**config.mk**
```make
export PLATFORM = ihp-sg13g2
export DESIGN_NAME = waveform_duty_gen
export DESIGN_NICKNAME = d
export VERILOG_FILES = /design/src/rtl/waveform_duty_gen_pkg.sv /design/src/rtl/waveform_half_lut.sv /design/src/rtl/waveform_duty_gen.sv
export SDC_FILE = /design/constraint.sdc
export NUM_CORES = 1
export LEC_CHECK = 0
export ABC_AREA = 1
export BUFFER_PORTS_ARGS = -buffer_cell sg13g2_buf_2
export CAP_MARGIN = 25
export CORE_ASPECT_RATIO = 0.5
export CORE_UTILIZATION = 53
export CTS_CLUSTER_SIZE = 4
export DETAILED_ROUTE_END_ITERATION = 10
export PLACE_DENSITY = 0.78
export SYNTH_ARGS = -nofsm -noshare
export SYNTH_HDL_FRONTEND = slang
export SYNTH_SLANG_ARGS = --single-unit
```
**constraint.sdc**
```tcl
create_clock -name sysclk -period 1.5 [get_ports sysclk]
set_input_delay 0.15 -clock sysclk [delete_from_list [all_inputs] [get_ports sysclk]]
set_output_delay 0.15 -clock sysclk [all_outputs]
set_load 0.1 [all_outputs]
```
**src/rtl/waveform_duty_gen_pkg.sv**
```systemverilog
// Shared waveform mode encoding and default parameter values for waveform_duty_gen.
package waveform_duty_gen_pkg;

  localparam int DUTY_W_DEF     = 7;
  localparam int PHASE_W_DEF    = 16;
  localparam int LUT_ADDR_W_DEF = 6;
  localparam int PRESCALE_W_DEF = 6;

  typedef enum logic [1:0] {
    MODE_SINE   = 2'd0,
    MODE_TRI    = 2'd1,
    MODE_SAW    = 2'd2,
    MODE_SQUARE = 2'd3
  } mode_e;

endpackage

```
**src/rtl/waveform_half_lut.sv**
```systemverilog
// Combinational half-wave raised-cosine table, N/2 entries from 0 up to PEAK.
// Entries span 0..pi inclusive so the mirrored wave touches both 0 and PEAK exactly.
module waveform_half_lut
  import waveform_duty_gen_pkg::*;
#(
  parameter int DUTY_W     = DUTY_W_DEF,
  parameter int LUT_ADDR_W = LUT_ADDR_W_DEF
) (
  input  logic [LUT_ADDR_W-2:0] addr,
  output logic [DUTY_W-1:0]     val
);

  localparam int HALF = 1 << (LUT_ADDR_W - 1);
  localparam int PEAK = 1 << (DUTY_W - 1);

  logic [DUTY_W-1:0] sine_tab [HALF];

  for (genvar g = 0; g < HALF; g++) begin : g_tab
    localparam real ANG = 3.141592653589793 * g / (HALF - 1);
    localparam int  VAL = $rtoi(PEAK * (1.0 - $cos(ANG)) / 2.0 + 0.5);
    assign sine_tab[g] = DUTY_W'(VAL);
  end

  assign val = sine_tab[addr];

endmodule

```
**src/rtl/waveform_duty_gen.sv**
```systemverilog
// Prescaled DDS duty-cycle generator: sine/triangle/sawtooth/square, registered at each sample tick.
// Optional macro WAVEFORM_DUTY_GEN_PHASE_OFFSET_EN adds a phase_offset lookup port.
module waveform_duty_gen
  import waveform_duty_gen_pkg::*;
#(
  parameter int DUTY_W     = DUTY_W_DEF,
  parameter int PHASE_W    = PHASE_W_DEF,
  parameter int LUT_ADDR_W = LUT_ADDR_W_DEF,
  parameter int PRESCALE_W = PRESCALE_W_DEF
) (
  input  logic                  sysclk,
  input  logic                  reset,
  input  logic                  enable,
  input  logic [1:0]            mode,
  input  logic [PHASE_W-1:0]    tuning_word,
  input  logic [PRESCALE_W-1:0] prescale,
  input  logic [1:0]            amp_shift,
`ifdef WAVEFORM_DUTY_GEN_PHASE_OFFSET_EN
  input  logic [LUT_ADDR_W-1:0] phase_offset,
`endif
  output logic [DUTY_W-1:0]     duty_out,
  output logic                  sample_tick,
  output logic                  cycle_wrap
);

  localparam int PEAK = 1 << (DUTY_W - 1);
  localparam int W    = DUTY_W + LUT_ADDR_W;

  logic [PRESCALE_W-1:0] count;
  logic [PHASE_W-1:0]    phase;
  logic [PHASE_W:0]      phase_sum;
  logic [LUT_ADDR_W-1:0] lut_idx;
  logic [LUT_ADDR_W-2:0] half_idx;
  logic [DUTY_W-1:0]     sine_val;
  logic [DUTY_W-1:0]     shape;
  logic                  tick;

  assign tick      = enable && (count >= prescale);
  assign phase_sum = {1'b0, phase} + {1'b0, tuning_word};

`ifdef WAVEFORM_DUTY_GEN_PHASE_OFFSET_EN
  // Offset only moves the lookup point; the accumulator and its carry are untouched.
  assign lut_idx = phase[PHASE_W-1 -: LUT_ADDR_W] + phase_offset;
`else
  assign lut_idx = phase[PHASE_W-1 -: LUT_ADDR_W];
`endif

  // Upper half of the cycle reads the table backwards: N-1-i keeps the low bits inverted.
  assign half_idx = lut_idx[LUT_ADDR_W-1] ? ~lut_idx[LUT_ADDR_W-2:0] : lut_idx[LUT_ADDR_W-2:0];

  waveform_half_lut #(
    .DUTY_W     (DUTY_W),
    .LUT_ADDR_W (LUT_ADDR_W)
  ) u_half_lut (
    .addr (half_idx),
    .val  (sine_val)
  );

  always_comb begin
    shape = '0;
    case (mode_e'(mode))
      MODE_SINE: shape = sine_val;
      MODE_TRI:  shape = DUTY_W'((W'(half_idx) << (DUTY_W - 1)) >> (LUT_ADDR_W - 1));
      MODE_SAW:  shape = DUTY_W'((W'(lut_idx) << (DUTY_W - 1)) >> LUT_ADDR_W);
      default:   shape = lut_idx[LUT_ADDR_W-1] ? '0 : DUTY_W'(PEAK);
    endcase
  end

  always_ff @(posedge sysclk) begin
    if (reset || !enable) begin
      count       <= '0;
      phase       <= '0;
      duty_out    <= '0;
      sample_tick <= 1'b0;
      cycle_wrap  <= 1'b0;
    end else if (tick) begin
      count       <= '0;
      phase       <= phase_sum[PHASE_W-1:0];
      duty_out    <= shape >> amp_shift;
      sample_tick <= 1'b1;
      cycle_wrap  <= phase_sum[PHASE_W];
    end else begin
      count       <= count + PRESCALE_W'(1);
      sample_tick <= 1'b0;
      cycle_wrap  <= 1'b0;
    end
  end

endmodule
```
After elaboration in Yosys (flattened, before gate mapping)

Memories as Yosys holds them, arrays and structs flattened.
Cells that the tools add are included.

ROM bits: 224
Bits in latches: 0
Input bits: 29
RAM bits: 0
Register bits: 31
Output and inout port bits: 9
Memories: 1

Shift-type cells: 1
Add/subtract/negate cells: 2
Eq/ne operators: 2
$lt $le $gt $ge: 2
Multiply operators: 0
Div/mod/pow operators: 0
Reductions and logical operators: 6
Muxes and demuxes: 6
Bitwise operators: 3

Memories:

| memory           | words | bits a word | read ports | clocked after Yosys merged registers in | wr ports | line                    | text |
|---|---|---|---|---|---|---|---|
| (name not given) | 32    | 7           | 1          | 0                                       | 0        | waveform_half_lut.sv:24 | `assign val = sine_tab[addr];` |

Operators with widths:

| kind                                                            | count |
|---|---|
| 7-bit 2-to-1 mux                                                | 3 |
| 7-bit case mux with 3 select lines                              | 1 |
| 16-bit by 16-bit adder with 17-bit output                       | 1 |
| 7-bit by 2-bit right shift with 7-bit output                    | 1 |
| 6-bit by 1-bit adder with 6-bit output, second input constant   | 1 |
| 6-bit >= comparator                                             | 1 |
| 6-bit >= comparator, second input constant                      | 1 |
| 5-bit inverter with 6-bit output                                | 1 |
| 5-bit 2-to-1 mux                                                | 1 |
| 5-bit inverter                                                  | 1 |
| 2-bit OR reduction                                              | 2 |
| 2-bit by 1-bit == test with 1-bit output, second input constant | 1 |
| 2-bit == test, second input constant                            | 1 |
| 2-bit logical NOT                                               | 1 |
| 1-bit logical AND                                               | 1 |
| 1-bit logical NOT                                               | 1 |
| 1-bit logical OR                                                | 1 |
| 1-bit 2-to-1 mux                                                | 1 |
| 1-bit inverter                                                  | 1 |

Longest topological paths before layout

Word-level depth: 8
Mapped depth: 20

Modules after synthesis

From an unflattened synthesis, not the netlist that was laid out.

Cells, all modules: 369
Area, all modules: 4450.3 um^2

By module, submodules not included:

| module            | area an instance (um^2) | cells each | times used |
|---|---|---|---|
| waveform_duty_gen | 4013.0                  | 321        | 1 |
| waveform_half_lut | 437.3                   | 48         | 1 |

Worst setup path after synthesis

Ideal clock, no wire load.

Path kind: register -> register
Start: register phase[0]
End: register phase[14]
Arrival time: 1.403 ns
Data required time: 1.374 ns
Stages on the path, launching flop included: 20
Setup slack: -0.029 ns
Path buffers: 0
Cells stage by stage: dfrbpq_1 nand2_2 o21ai_1 nand2_1 nand3_1 nand3_1 nand2_2 nand3_1 nand2_2 nand3_1 nand2_2 nand2_2 nand2_2 nand2_2 nand2_2 nand3_1 nand2_1 nand3_1 nand2_1 a21oi_1

Cells in the longest elaborated chain, start to end: 1

Ends and longest elaborated chain:

| item                                      | line                    | text |
|---|---|---|
| start: declaration                        | waveform_duty_gen.sv:30 | `logic [PHASE_W-1:0] phase;` |
| start signal: assignment                  | waveform_duty_gen.sv:78 | `phase <= phase_sum[PHASE_W-1:0];` |
| 16-bit by 16-bit adder with 17-bit output | waveform_duty_gen.sv:39 | `assign phase_sum = {1'b0, phase} + {1'b0, tuning_word};` |

Every way passes these cells.
A chain may end at the register's enable or synchronous reset.

Worst setup path in the final report

Start: register phase[1]
End: register phase[7]

The elaborated chain is that of the path after synthesis.

==> impl_metrics.json <==
{
  "outcome": "finished with violations",
  "violations": "setup timing",
  "io_buffers": 37,
  "maxCapViolCount": 0,
  "antenna_found_initial": 0,
  "r2r_cells": 19,
  "antennaDiodeCount": 0,
  "worst_slew_pin_slew_ns": 0.295,
  "avgSynthCellArea_um2": 12.1,
  "clkSinkCount": 31,
  "post-route-period-util_pct": 113,
  "floorplan.initialDensity_pct": 55.6,
  "hold_viol_final": 0,
  "drive_above_1_share_pct": 21.4,
  "grt_usage_pct": 7.97,
  "rows": 16,
  "startpoint_type": "flip-flop",
  "fin_cells": 515,
  "core_area_um2": 7640,
  "synth_mux_area_share_pct": 0,
  "clk_pin_slew_worst_paths_ns": 0.04,
  "cpMaxStageDelayCell": "dfrbpq_2",
  "p_leak_nw": 153,
  "crit_arrival_ns": 1.79,
  "r2r_end": "phase[7]",
  "final.setup.tns_ns": -0.912,
  "end_kind": "flip-flop",
  "synth_top_area_cell": "dfrbpq_1",
  "cp_cell_sequence": "nor2_2, o21ai_1, nand2_1, nand3_1, nand3_1, nand2_2, nand3_1, buf_1, buf_1, buf_1, buf_1, buf_1, buf_1, buf_1, buf_1, buf_2, nand2_2, xnor2_1, a21oi_1",
  "n_tap_cell": 0,
  "first_global_vias": 2590,
  "synth-simple-area-share_pct": 29.7,
  "cts_tree": "done",
  "overflow": 0,
  "hold_start": "amp_shift[1]",
  "drt_iter0_markers": 232,
  "fin_ws_ns": -0.189,
  "timing.fmax_ghz": 0.592,
  "rsz0062_at_grt": "true",
  "fillers": 366,
  "vias": 2764,
  "cp_max_fo": 3,
  "power_density_nw_per_um2": 297,
  "gp_congestion": 0.468,
  "peakVddDrop_uv": 7040,
  "crit_path_frequent_cell": "buf_1",
  "drv_fanout": 0,
  "hp-class": "primary input to flip-flop",
  "die_y_um": 98.3,
  "pin_count": 38,
  "worst_hold_slack_ns": 0.174,
  "drc": 0,
  "synth_compound_area_share_pct": 19.8,
  "place_inst": 464,
  "synth_area_um2": 4250,
  "syn_to_final_growth_pct": 35.2,
  "required_ns": 1.60,
  "synth-seq-cells": 31,
  "slew_headroom_pct": 88.2,
  "design.die.area_um2": 15900,
  "yosys.cell_types.count": 25,
  "synth_area_leaders": "dfrbpq_1 36%, nand2_1 12%, a21oi_1 8.3%",
  "ant_nets": 0,
  "min_period_ns": 1.69,
  "syn_inst": 351,
  "ctsRootBufferMaster": "buf_4",
  "clk_latency_ns": 0.22,
  "synth_warnings": 1,
  "first_pass_iters": 4,
  "path_class": "flip-flop to flip-flop",
  "routedWlPerCell_um": 18.1,
  "synth-xor-area-share_pct": 7.18,
  "grt_max_degree": 9,
  "r2r_start": "phase[1]",
  "min_path_cells": 3,
  "grt_pass1_wl_mm": 14.8,
  "finClkSkew_ns": 0.00714,
  "reg2reg_slack_ns": -0.19,
  "cts_made_buffers": 9,
  "slew_viol_final": 0,
  "finalSetupViolations": 11,
  "vias_per_cell": 5.37,
  "whs_endpoint": "duty_out[1]",
  "clock_path_buffers": 2,
  "hpwl_mm": 6.77,
  "critPathMaxStageDelay_ns": 0.20,
  "die_w_um": 162,
  "cts_max_level": 3,
  "synth_top_area_share_pct": 35.8,
  "nNetsFinal": 545,
  "synth_comb_area_leader": "simple AND/OR/NAND/NOR gates",
  "drt_wl_total_mm": 9.33,
  "ys_seq_area_share_pct": 35.8,
  "postCtsHoldBufs": 0
}
## final cells by class
type,count,area [um^2],share of cell area [%]
multi-input cells,267,2530,44.0
flip-flops and latches,31,1520,26.5
repair buffers,131,1070,18.7
inverters,45,258,4.49
tie cells,31,225,3.92
clock buffers,9,131,2.28
clock inverters,1,5.44,0.0948
## how the worst max path moves through the flow
stage | startpoint | endpoint | slack (ns)
4_1_cts | phase[0] | phase[14] | -0.12
6_report | phase[1] | phase[7] | -0.19
3_5_place_dp | tuning_word[0] | phase[15] | -0.18
3_3_place_gp | tuning_word[0] | phase[14] | -0.11
2_1_floorplan | phase[0] | phase[14] | -0.02
5_1_grt | phase[1] | phase[7] | -0.35
## synth_stat cells
library cell / count
nand2_2: 8
dfrbpq_1: 31
a21oi_1: 39
nor2b_1: 3
nand4_1: 1
nor2_1: 32
a21o_1: 3
nor3_1: 4
tiehi: 1
a221oi_1: 2
buf_8: 1
or2_2: 4
inv_2: 2
nand3b_1: 1
nand2_1: 73
nand3_1: 18
inv_1: 43
or2_1: 5
nand2b_1: 7
o21ai_1: 39
and2_1: 1
xnor2_1: 11
a22oi_1: 6
buf_1: 6
xor2_1: 10
## sequential cells by signal, summed over array words and instances (netlist names)
signal and flops:
phase 16, duty_out 7, count 6, cycle_wrap 1, sample_tick 1
## cell families (layout without fill, tap and decap cells)
group,after synthesis,count (layout)
compound gates,89,89
xor+xnor,21,21
buf+inv,52,186
flops,31,31
other cells,1,31
simple gates,157,157
## layer usage
| layer | vias up | wire (um) | track usage [%] |
|---|---|---|---|
| Metal5 | - | 0 | 0 |
| Metal4 | 0 | 462 | 0.120 |
| Metal2 | 1220 | 5270 | 22.5 |
| Metal1 | 1462 | - | - |
| Metal3 | 82 | 3600 | 10.9 |
## what timing repair did
action / 4_1_cts / 5_1_grt
setup buffers: 27 / 19
resized for setup: 12 / 40
endpoints found under the setup margin: 9 / 18
pin swaps: 8 / 20
## stage by stage
step | setup WS [ns] | power [mW] | utilization (%) | instance area, um^2
2_1_floorplan | -0.0214 | 1.23 | - | 4470
3_3_place_gp | -0.109 | 1.28 | 67.0 | 5120
3_5_place_dp | -0.181 | 1.29 | 67.0 | 5120
4_1_cts | -0.120 | 1.70 | 71.9 | 5490
5_1_grt | -0.345 | 1.77 | 75.2 | 5740
6_report | -0.189 | 1.71 | 75.2 | 5740
## report_power, final
| part | switching (mW) | total (mW) | internal, mW |
|---|---|---|---|
| logic | 0.0981 | 0.164 | 0.0659 |
| clock network | 0.194 | 0.415 | 0.221 |
| registers | 0.00305 | 1.13 | 1.13 |
## worst max-delay path: cells and delay by family (launching register included)
kind | cells | cell delay, ns
compound gates | 2 | 0.18
xor+xnor | 1 | 0.09
buf+inv | 9 | 0.59
flops | 1 | 0.20
simple gates | 7 | 0.49
## layout by cell type (no fill, tap or decap), drive strengths merged, types with 4 or more instances in the layout
cell type | synthesis | routed
nand3 | 18 | 18
tiehi | 1 | 31
inv | 45 | 46
a21oi | 39 | 39
or2 | 9 | 9
nand2 | 81 | 81
nand2b | 7 | 7
buf | 7 | 140
nor3 | 4 | 4
nor2 | 32 | 32
o21ai | 39 | 39
xnor2 | 11 | 11
xor2 | 10 | 10
dfrbpq | 31 | 31
a22oi | 6 | 6
No activity file was read; power rests on OpenSTA's default activity.
